### src/rtl/decode_sequencer_pkg.sv
// rtl/decode_sequencer_pkg.sv - shared encodings for the ID-stage decode sequencer
package decode_sequencer_pkg;

    localparam int WIDTH_DEF   = 16;
    localparam int OPC_W_DEF   = 5;
    localparam int RADDR_W_DEF = 3;
    localparam int CNT_W_DEF   = 16;

    // Opcodes whose top two bits match this prefix are followed by an immediate word
    localparam logic [1:0] IMM_PREFIX = 2'b11;

    typedef enum logic [1:0] {
        S_OP   = 2'd0,
        S_IMM  = 2'd1,
        S_HOLD = 2'd2
    } state_t;

endpackage

### src/rtl/decode_sequencer.sv
// rtl/decode_sequencer.sv - assembles one/two-word instructions into registered bundles for EX
module decode_sequencer
    import decode_sequencer_pkg::*;
#(
    parameter int WIDTH   = WIDTH_DEF,
    parameter int OPC_W   = OPC_W_DEF,
    parameter int RADDR_W = RADDR_W_DEF,
    parameter int CNT_W   = CNT_W_DEF
) (
    input  logic               clk,
    input  logic               rst,
    input  logic               flush,
    input  logic               instr_valid,
    input  logic [WIDTH-1:0]   instruction,
    output logic               instr_ready,
    input  logic               ex_ready,
    output logic               dec_valid,
    output logic [OPC_W-1:0]   dec_opcode,
    output logic [RADDR_W-1:0] dec_rs1,
    output logic [RADDR_W-1:0] dec_rs2,
    output logic [RADDR_W-1:0] dec_rd,
    output logic               dec_has_imm,
    output logic [WIDTH-1:0]   dec_imm,
    output logic               rf_read_enable,
    output logic [CNT_W-1:0]   dec_count
);

    localparam int RS1_MSB = WIDTH - OPC_W - 1;
    localparam int RS2_MSB = RS1_MSB - RADDR_W;
    localparam int RD_MSB  = RS2_MSB - RADDR_W;

    state_t             state;
    logic               accept;
    logic               retire;
    logic               two_word;
    logic [OPC_W-1:0]   w_opc;
    logic [CNT_W-1:0]   cnt_one;

    // Single-entry holding stage: a new word is only taken in S_HOLD when the bundle leaves
    assign instr_ready    = rst & ~flush & ((state != S_HOLD) | ex_ready);
    assign accept         = instr_valid & instr_ready;
    assign retire         = dec_valid & ex_ready;
    assign w_opc          = instruction[WIDTH-1 -: OPC_W];
    assign two_word       = (w_opc[OPC_W-1 -: 2] == IMM_PREFIX);
    assign rf_read_enable = dec_valid;
    assign cnt_one        = {{(CNT_W-1){1'b0}}, 1'b1};

    always_ff @(posedge clk) begin
        if (!rst) begin
            state       <= S_OP;
            dec_valid   <= 1'b0;
            dec_opcode  <= '0;
            dec_rs1     <= '0;
            dec_rs2     <= '0;
            dec_rd      <= '0;
            dec_has_imm <= 1'b0;
            dec_imm     <= '0;
            dec_count   <= '0;
        end else begin
            // A bundle leaving in the flush cycle was already handed over, so it still counts
            if (retire) begin
                dec_count <= dec_count + cnt_one;
            end

            if (flush) begin
                dec_valid   <= 1'b0;
                dec_has_imm <= 1'b0;
                dec_imm     <= '0;
                state       <= S_OP;
            end else begin
                case (state)
                    S_OP, S_HOLD: begin
                        if (accept) begin
                            dec_opcode <= w_opc;
                            dec_rs1    <= instruction[RS1_MSB -: RADDR_W];
                            dec_rs2    <= instruction[RS2_MSB -: RADDR_W];
                            dec_rd     <= instruction[RD_MSB -: RADDR_W];
                            dec_imm    <= '0;
                            if (two_word) begin
                                dec_has_imm <= 1'b1;
                                dec_valid   <= 1'b0;
                                state       <= S_IMM;
                            end else begin
                                dec_has_imm <= 1'b0;
                                dec_valid   <= 1'b1;
                                state       <= S_HOLD;
                            end
                        end else if (state == S_HOLD && ex_ready) begin
                            dec_valid <= 1'b0;
                            state     <= S_OP;
                        end
                    end
                    S_IMM: begin
                        if (accept) begin
                            dec_imm   <= instruction;
                            dec_valid <= 1'b1;
                            state     <= S_HOLD;
                        end
                    end
                    default: begin
                        dec_valid <= 1'b0;
                        state     <= S_OP;
                    end
                endcase
            end
        end
    end

endmodule

### config.mk
export PLATFORM = ihp-sg13g2
export DESIGN_NAME = decode_sequencer
export DESIGN_NICKNAME = d
export VERILOG_FILES = /design/src/rtl/decode_sequencer_pkg.sv /design/src/rtl/decode_sequencer.sv
export SDC_FILE = /design/constraint.sdc
export NUM_CORES = 1
export LEC_CHECK = 0
export ABC_AREA = 1
export BUFFER_PORTS_ARGS = -buffer_cell sg13g2_buf_4
export CAP_MARGIN = 20
export CORE_MARGIN = 22
export CORE_UTILIZATION = 51
export DETAILED_ROUTE_END_ITERATION = 8
export GPL_TIMING_DRIVEN = 0
export HOLD_SLACK_MARGIN = 0.02
export PLACE_DENSITY = 0.87
export SETUP_SLACK_MARGIN = 0.5
export SLEW_MARGIN = 20
export SYNTH_ARGS = -nofsm -noshare
export SYNTH_HDL_FRONTEND = slang
export SYNTH_SLANG_ARGS = --single-unit
### constraint.sdc
create_clock -name clk -period 1.95 [get_ports clk]
set_input_delay 0.39 -clock clk [delete_from_list [all_inputs] [get_ports clk]]
set_output_delay 0.39 -clock clk [all_outputs]
set_load 0.005 [all_outputs]
# == Yosys cells after proc, flatten, opt, wreduce, memory -nomap -nowiden ==
# Cells that the tools add are included.
# word_totals
reg_bits,50
in_bits,21
out_inout_bits,50
elab_cells,47
# classes
addsub,1
eq_ne,7
n_mux,14
bitwise_logic,7
n_reduce_logical,9
# op_table
cell,n
$mux W16,2
$pmux W16 S2,1
$add A16 B1 Y16 const B,1
$mux W2,4
$ne A2 B2 Y1 const B,3
$reduce_and A3 Y1,2
$mux W1,5
$and A1 B1 Y1,4
$eq A2 B2 Y1 const B,2
$pmux W2 S2,1
$reduce_and A2 Y1,2
$reduce_or A2 Y1,2
$ne A3 B3 Y1 const B,1
$eq A2 B1 Y1 const B,1
$logic_not A2 Y1,1
$not A1 Y1,2
$pmux W1 S2,1
$reduce_bool A2 Y1,1
$logic_and A1 B1 Y1,1
$or A1 B1 Y1,1

# == Depth between registers and ports, before layout ==
# Gate-level depths: netlist (run 1).
# depth
ltp_word,6
ltp_mapped,12
depth_no_buf,10

# == Worst setup path after synthesis (run 1) ==
# OpenSTA, ideal clock, no wires.
# synth_timing
path_kind,input to register
startpoint,input port ex_ready
endpoint,register dec_count[15]
setup_time_ns,0.120
arrival_time_ns,1.420
required_ns,1.830
path_slack_ns,0.410
cell_stages,9
n_path_buf,0
cell_sequence,nand2_2 nor2_2 nand4_1 nor3_2 nand4_1 nor3_2 nand3_1 nand2b_2 nor2b_2
# synth_via
elab_chain_len,1
# synth_lines
element,line_no,source
start: declaration,decode_sequencer.sv:16,"input logic ex_ready,"
$and A1 B1 Y1,decode_sequencer.sv:42,assign retire = dec_valid & ex_ready;
end signal: assignment,decode_sequencer.sv:62,dec_count <= dec_count + cnt_one;
end: declaration,decode_sequencer.sv:25,output logic [CNT_W-1:0] dec_count
# No other way between the ends.
# A chain may end at the register's enable or synchronous reset.

# == Worst setup path after layout (run 1) ==
# layout_timing
startpoint,input port rst
endpoint,register dec_rs2[2]
# layout_via
elab_chain_len,4
# layout_lines
element,line_no,source
start: declaration,decode_sequencer.sv:11,"input logic rst,"
$and A1 B1 Y1 (2 in series),decode_sequencer.sv:40,assign instr_ready = rst & ~flush & ((state != S_HOLD) | ex_ready);
$and A1 B1 Y1,decode_sequencer.sv:41,assign accept = instr_valid & instr_ready;
$reduce_and A3 Y1 (no line),-,
end signal: assignment,decode_sequencer.sv:76,dec_rs2 <= instruction[RS2_MSB -: RADDR_W];
end: declaration,decode_sequencer.sv:20,"output logic [RADDR_W-1:0] dec_rs2,"
# Several ways; a longest one is shown, not always the timed one.

==> results of run 1 <==
[worst min path at each step]
| stage | to | slack (ns) | cells after the start |
|---|---|---|---|
| finish | dec_opcode[1] | 0.32 | 3 |
| detailed placement | dec_imm[5] | 0.31 | 2 |
| global route | dec_rs2[0] | 0.30 | 3 |
| floorplan | dec_imm[15] | 0.28 | 2 |
| global placement | dec_imm[15] | 0.29 | 2 |
| CTS | dec_opcode[1] | 0.31 | 3 |
[stage by stage]
step | utilization, % | TNS, ns | cells | hold slack [ns] | setup slack, ns
global route | 79.0 | 0 | 383 | 0.300 | 0.428
CTS | 77.7 | 0 | 376 | 0.307 | 0.514
global placement | 72.5 | 0 | 341 | 0.291 | 0.184
detailed placement | 73.4 | -2.11 | 350 | 0.306 | -0.219
finish | 79.0 | 0 | 383 | 0.317 | 0.541
floorplan | - | 0 | 272 | 0.283 | 0.410
[synthesized netlist by cell type]
library cell	n
nand2b_2	1
a22oi_1	17
nand3_1	2
buf_1	4
buf_8	1
buf_4	2
nor2_2	1
buf_2	3
tiehi	1
nor2_1	40
nand4_1	3
nor2b_2	3
dfrbpq_1	49
a21oi_1	18
nand2_2	3
nor2b_1	1
inv_1	30
o21ai_1	14
inv_2	2
nor3_2	3
nor3_1	14
nand2_1	12
[power groups by stage]
stage / logic, W / clock network [W] / registers [W]
6_report: 0.000109 / 0.000410 / 0.00138
5_1_grt: 0.000120 / 0.000460 / 0.00138
4_1_cts: 0.000104 / 0.000418 / 0.00138
3_5_place_dp: 0.0000974 / 0 / 0.00140
3_3_place_gp: 0.0000918 / 0 / 0.00140
2_1_floorplan: 0.0000391 / 0 / 0.00140
[cell type report]
type	instances	area, sq um
tie cells	49	356
inverters	32	181
clock buffers	9	131
clock inverters	7	38.1
repair buffers	95	1250
plain buffers	10	123
flip-flops and latches	49	2410
fillers	317	1520
multi-input cells	132	1220
[state kept, by name, summed over array words and instances (netlist names)]
register and count:
dec_count 16, dec_imm 16, dec_opcode 5, dec_rd 3
dec_rs1 3, dec_rs2 3, state 2, dec_has_imm 1
[worst max-delay path, stage by stage]
cell and delay (ns):
buf_8 0.06, inv_2 0.06, nor2_2 0.08, inv_2 0.06
buf_4 0.11, nor2_2 0.08, nand2_2 0.09, nor2_1 0.09
buf_4 0.12, buf_8 0.08, buf_2 0.09, buf_4 0.13
a21oi_1 0.08
[cell families (layout without fill, tap and decap cells)]
kind of cell	count (synthesis)	count (layout)
and+or+nand+nor	83	83
other	1	49
AOI/OAI and AO/OA	49	49
DFF	49	49
buffers and inverters	42	153
[repair_timing]
action | CTS | global route
endpoints found under the setup margin | 33 | 24
setup buffers | 10 | 7
pin swaps | 6 | 7
cloned | 0 | 0
resized for setup | 19 | 6
[per-layer routing]
| metal | up-vias | global-route usage, % | share of wire [%] |
|---|---|---|---|
| Metal5 | - | 0 | 0 |
| Metal1 | 1042 | - | - |
| Metal3 | 31 | 11.2 | 43 |
| Metal2 | 881 | 19.2 | 55 |
| Metal4 | 0 | 0 | 1.6 |
==> metrics, run 1 <==
final WL=9020 um; Seq pwr share=72.6%; area share of the largest cell type after synthesis=roughly three fifths; Pins Over Slew Limit=0; maximum vdd drop=0.00416 V; core region area=between 7000 and 8000 sq um; router iterations before antenna repair=6; fin area=5710 sq um; Hold Crit Start=instruction[12]; Synth area leader=dfrbpq_1; dpl hpwl=between 6000 and 7000 um; HP Class=input pin to register; Mean Syn Cell Area=17.3 sq um; Net Sw Power=0.000291 W; TritonCTS buffer count=9; Buffers on Ports=69; routed vias=1,954; startpoint types=input pin; Max Cap Viol=0; commonest non-fill, non-tap cell in the layout=buf_4; Clock Tree Buf Depth=2; WP data arrival=1.53 ns; highest clock rate=between 0.7 and 0.8 GHz; CTS Root Cell=buf_4; Clock Skew=0.00434 ns; Ant. Diodes=0; reg2reg setup slack=0.55 ns; worst skew pair latency=0.24 ns; worst path required time=2.07 ns; Die ar.=17,200 sq um; ranking of synthesized cells by area=dfrbpq_1, nor2_1, a22oi_1; GRT Overall Usage=7.37%; Sw Share=15.3%; combinational share of power=5.7%; Die H=131 um; synth warn=1; critical path type=input pin to register; Clk pwr share=between 20% and 30%; Pleak=133 nW; largest net degree at the start of global routing=9; max_slew headroom=92.3%; CTS tree=done; PwrDens=332 nW/um^2; vias in the first global route=2,033; sequential share of the synthesized area=61.9%; Nets=399; RSZ-0062 raised after global routing=yes; most frequent cells in the layout=buf_4, tiehi, dfrbpq_1; H-tree Lvls=3; I/O pins=71; r2r worst-path depth=12; Critical Path Fanout Max=8; worst r2r src=state[1]; gp weighted congestion=0.553; row cnt=22; synthesis-to-layout area growth=47.2%; post-route clock period utilization=between 70% and 80%; simple logic cell fraction of the synthesized area=a little under a fifth; Mapped Cells=about 220; Hold Fails Final Rpt=0; First DRT Iteration DRCs=about 110; tap cells=0; starting density of the core=53.7%; placed inst area=5300 sq um; layout cell share with drive strength beyond 1=30.5%; compound-cell area share of the yosys netlist=between 10% and 20%; initial antenna violation count=0; Critical Path Start=rst; Internal=0.00161 W; max-fanout violation count=0; DRC violation count after routing=0; R2R Path End=dec_count[11]; Post-CTS Hold Buffers=0; crit path to=dec_rs2[2]; status=finished, final reports clean; DR WL Metal4=around 140 um; GRT overflow=0; Crit. End Element=register; Vias/cell=5.10; FF+latch count, synth=49; wl on Metal2=4980 um; Post-Syn Area=roughly 3900 sq um; first-pass GRT wire length=14,000 um; Avg WL per Cell=23.5 um; Worst Tran Pin Value=0.194 ns; post-synthesis xor/xnor area fraction=0%; endpoints failing setup=0; final antenna-violating net count=0; post-route minimum period=1.41 ns; die width=approximately 130 um; Metal3 wire length=3900 um; clock sink count=approximately 50; synth unique cells=22; mux share of post-synthesis cell area=0%; Tot Pwr=0.00190 W; combinational family with the most area after synthesis=simple AND/OR/NAND/NOR gates; Worst-path clk slew=0.05 ns
No activity file was read; power rests on OpenSTA's default activity.
==> run 2: changes to the inputs <==
Settings changed: CORE_UTILIZATION 51 to 46, PLACE_DENSITY 0.87 to 0.83.
Clock period 1.95 ns to 1.15 ns, I/O delays scaled along.
==> metrics, run 2 (same netlist as run 1, synthesis figures left out) <==
status=finished, violations left; failing checks=negative setup slack; reg2reg setup slack=-0.29 ns; initial antenna violation count=0; Ant. Diodes=0; gp weighted congestion=roughly 0.53; clock sink count=a little under 50; post-route minimum period=1.44 ns; critical path type=register to register; Buffers on Ports=69; Max Cap Viol=0; DR WL Metal4=between 600 and 700 um; WP data arrival=1.54 ns; die width=136 um; Pins Over Slew Limit=0; final setup margin=-0.286 ns; worst skew pair latency=0.24 ns; maximum vdd drop=0.00509 V; final hold slack=0.158 ns; HP Class=input pin to register; row cnt=24; Die ar.=18,400 sq um; Critical Path Fanout Max=2; Pleak=161 nW; placed instance count=350; Post-CTS Hold Buffers=0; first-pass GRT wire length=16,900 um; max_slew headroom=91.3%; worst path required time=~1.3 ns; largest net degree at the start of global routing=9; Clock Tree Buf Depth=2; CTS Root Cell=buf_4; synthesis-to-layout area growth=88.4%; routed vias=2,386; filler cell count=228; highest clock rate=0.696 GHz; final antenna-violating net count=0; Crit. End Element=register; CTS tree=done; dpl hpwl=6980 um; startpoint types=register; final WL=12,300 um; wl on Metal2=approximately 7300 um; dpl ws=-0.855 ns; TritonCTS buffer count=9; Clock Skew=between 0.006 and 0.007 ns; endpoints failing setup=42; post-route clock period utilization=125%; layout cell share with drive strength beyond 1=49.7%; Hold Fails Final Rpt=0; Nets=469; Largest regs=dec_count x16, dec_imm x16, dec_opcode x5; PwrDens=457 nW/um^2; router iterations before antenna repair=4; First DRT Iteration DRCs=194; GRT overflow=0; Tot Pwr=0.00334 W; Metal3 wire length=4380 um; DRC violation count after routing=0; I/O pins=between 70 and 80; commonest non-fill, non-tap cell in the layout=buf_1; non-filler cells in the finished layout=around 450; core region area=8320 sq um; post-layout util=87.8%; GRT Overall Usage=8.72%; most frequent cells in the layout=buf_1, buf_8, tiehi; H-tree Lvls=3; max-fanout violation count=0; Worst Tran Pin Value=roughly 0.22 ns; starting density of the core=46.6%; Vias/cell=5.27; RSZ-0062 raised after global routing=yes; vias in the first global route=2,305; Avg WL per Cell=27.1 um; Die H=136 um; Worst-path clk slew=0.05 ns; tap cells=0
-- run 2: cell types whose count changed in the layout (fill, tap and decap cells not counted), moves of 11 or more --
cell | before | now
dfrbpq_2 | 3 | 47
buf_1 | 23 | 72
buf_2 | 5 | 16
dfrbpq_1 | 46 | 2
nor2_2 | 5 | 17
buf_8 | 5 | 55
buf_4 | 81 | 33
nor2_1 | 36 | 24
-- run 2: worst paths after layout --
path,startpoint,endpoint,cells past startpoint
worst max-delay path,state[1],state[1],16
worst min-delay path,rst,dec_count[5],3
worst max register to register,state[1],state[1],16
worst min register to register,dec_imm[7],dec_imm[7],2
-- run 2: area by class of cell --
| cell class | instances | area [sq um] | share of cell area (%) |
|---|---|---|---|
| tie | 49 | 356 | 4.87 |
| sequential | 49 | 2490 | 34.0 |
| clock inverter | 7 | 38.1 | 0.521 |
| buffer | 10 | 240 | 3.28 |
| clock buffer | 9 | 131 | 1.79 |
| inverter | 32 | 221 | 3.03 |
| multi-input combinational | 132 | 1400 | 19.1 |
| timing repair buffer | 165 | 2440 | 33.3 |
-- run 2: metal layers --
layer	vias up	global-route usage (%)	part of all wire (%)
Metal1	1186	-	-
Metal3	93	11.5	36
Metal4	0	0.501	5.2
Metal2	1107	24.8	59
Metal5	-	0	0
-- run 2: stage by stage --
stage               area [sq um]  TNS [ns]
floorplan                   4420    -0.755
global placement            5420     -3.98
detailed placement          5490    -20.53
CTS                         6980     -2.59
global route                7310    -10.57
finish                      7310     -7.63
-- run 2: power by group --
group	internal [W]	switching [W]	total [W]
clock network	0.000307	0.000406	0.000713
logic	0.000153	0.000124	0.000278
registers	0.00234	0.0000136	0.00235
total	0.00280	0.000544	0.00334
-- run 2: worst max-delay path, cell delays in order, from the launching register on --
cell and delay, ns:
dfrbpq_2 0.20, buf_2 0.09, buf_8 0.07, inv_2 0.03
nor3_2 0.11, buf_1 0.09, buf_1 0.06, buf_1 0.06
buf_1 0.06, buf_1 0.06, buf_1 0.06, buf_1 0.07
buf_2 0.08, buf_1 0.07, buf_1 0.07, nor2_1 0.03
a22oi_1 0.07
-- run 2: what timing repair did --
| action | in CTS | in global routing |
|---|---|---|
| setup buffers | 70 | 17 |
| pin swaps | 16 | 13 |
| setup endpoints to repair | 98 | 99 |
| resized for setup | 139 | 41 |
==> run 3: changes to the inputs <==
Settings changed: SKIP_CTS_REPAIR_TIMING from default to 1.
==> metrics, run 3 (same netlist as run 1, synthesis figures left out) <==
Vias/cell=4.92; Die H=136 um; Hold Fails Final Rpt=0; Setup Total Neg Slack=-3.20 ns; Ant. Diodes=0; initial antenna violation count=0; area of the multi-input gates=1290 sq um; highest clock rate=0.666 GHz; H-tree Lvls=3; max_slew headroom=between 90% and 100%; CTS tree=done; Worst Tran Pin Value=0.192 ns; core region area=~8300 sq um; filler cell count=between 300 and 400; Buffers on Ports=69; vias in the first global route=1,899; I/O pins=71; HP Class=input pin to register; Hold Path Cell Cnt=3; First DRT Iteration DRCs=95; GRT Overall Usage=6.74%; maximum vdd drop=about 0.0083 V; critical path type=register to register; sequential cell area=about 2500 sq um; most frequent cells in the layout=tiehi, buf_8, buf_1, dfrbpq_2, buf_4; TritonCTS buffer count=9; dpl hpwl=roughly 7000 um; clock sink count=49; final antenna-violating net count=0; Clock Tree Buf Depth=2; startpoint types=register; final setup margin=-0.351 ns; Worst-path clk slew=0.05 ns; final WL=slightly above 10,000 um; DRC violation count after routing=0; Largest regs=dec_count x16, dec_imm x16, dec_opcode x5; reg2reg setup slack=-0.35 ns; Pins Over Slew Limit=0; Avg WL per Cell=24.5 um; Pleak=177 nW; synthesis-to-layout area growth=69.9%; PwrDens=497 nW/um^2; Critical Path Fanout Max=5; r2r worst-path depth=10; failing checks=negative setup slack; post-route minimum period=1.50 ns; placed inst area=5490 sq um; first-pass GRT wire length=between 10,000 and 15,000 um; fin area=around 6600 sq um; tap cells=0; GRT overflow=0; largest net degree at the start of global routing=9; Nets=about 430; endpoints failing setup=36; worst skew pair latency=0.23 ns; commonest non-fill, non-tap cell in the layout=tiehi; Crit. End Element=register; worst path required time=1.26 ns; layout cell share with drive strength beyond 1=44.8%; die width=around 140 um; routed vias=2,021; max-fanout violation count=0; Die ar.=18,400 sq um; status=finished, violations left; row cnt=24; gp weighted congestion=0.535; Clock Skew=0.00405 ns; Max Cap Viol=0; post-route clock period utilization=131%; WP data arrival=1.62 ns; router iterations before antenna repair=4; RSZ-0062 raised after global routing=yes; starting density of the core=roughly 47%; CTS Root Cell=buf_4
-- run 3: cell types whose count changed in the layout (fill, tap and decap cells not counted), sizes merged --
cell  previous run  this run
buf            184       142
-- run 3: path summary, 6_finish.rpt --
path / from / end
worst max-delay path: dec_count[1] / dec_count[15]
worst min-delay path: rst / dec_count[4]
worst max register to register: dec_count[1] / dec_count[15]
worst min register to register: dec_imm[0] / dec_imm[0]
-- run 3: where the power goes --
group	internal, W	switching (W)
Combinational	0.000126	0.000105
Clock	0.000307	0.000384
Sequential	0.00234	0.0000131
Total	0.00277	0.000502
-- run 3: routing by layer --
metal   wire (um)  vias to the layer above  global-route usage [%]  share of wire (%)
Metal2       5840                      901                    17.2                 58
Metal1          -                     1096                       -                  -
Metal3       4100                       24                    10.6                 41
Metal4        118                        0                       0                1.2
Metal5          0                        -                       0                  0
-- run 3: layout make-up --
type	instances	area share, %
Buffer	10	3.50
Timing Repair Buffer	123	28.2
Multi-Input combinational cell	132	19.5
Clock inverter	7	0.578
Clock buffer	9	1.98
Inverter	32	3.17
Tie cell	49	5.39
Sequential cell	49	37.6
-- run 3: per-stage QoR --
stage	cells	worst slack (ns)	hold slack, ns	power (W)	utilization [%]
after global placement	341	-0.487	0.289	0.00255	65.2
after floorplan	272	-0.227	0.282	0.00245	-
after CTS	366	-0.614	0.143	0.00323	68.0
after global routing	411	-0.475	0.126	0.00337	79.3
after detailed placement	350	-0.855	0.306	0.00256	66.0
final	411	-0.351	0.156	0.00327	79.3
-- run 3: worst max-delay path, cell delays in order (launching register included) --
cell and delay, ns:
dfrbpq_2 0.21, nand2_2 0.06, nor2_2 0.07, nand4_1 0.15
nor3_2 0.16, nand4_1 0.14, buf_2 0.12, nor3_2 0.17
nand3_1 0.17, nand2b_2 0.05, nor2b_2 0.09
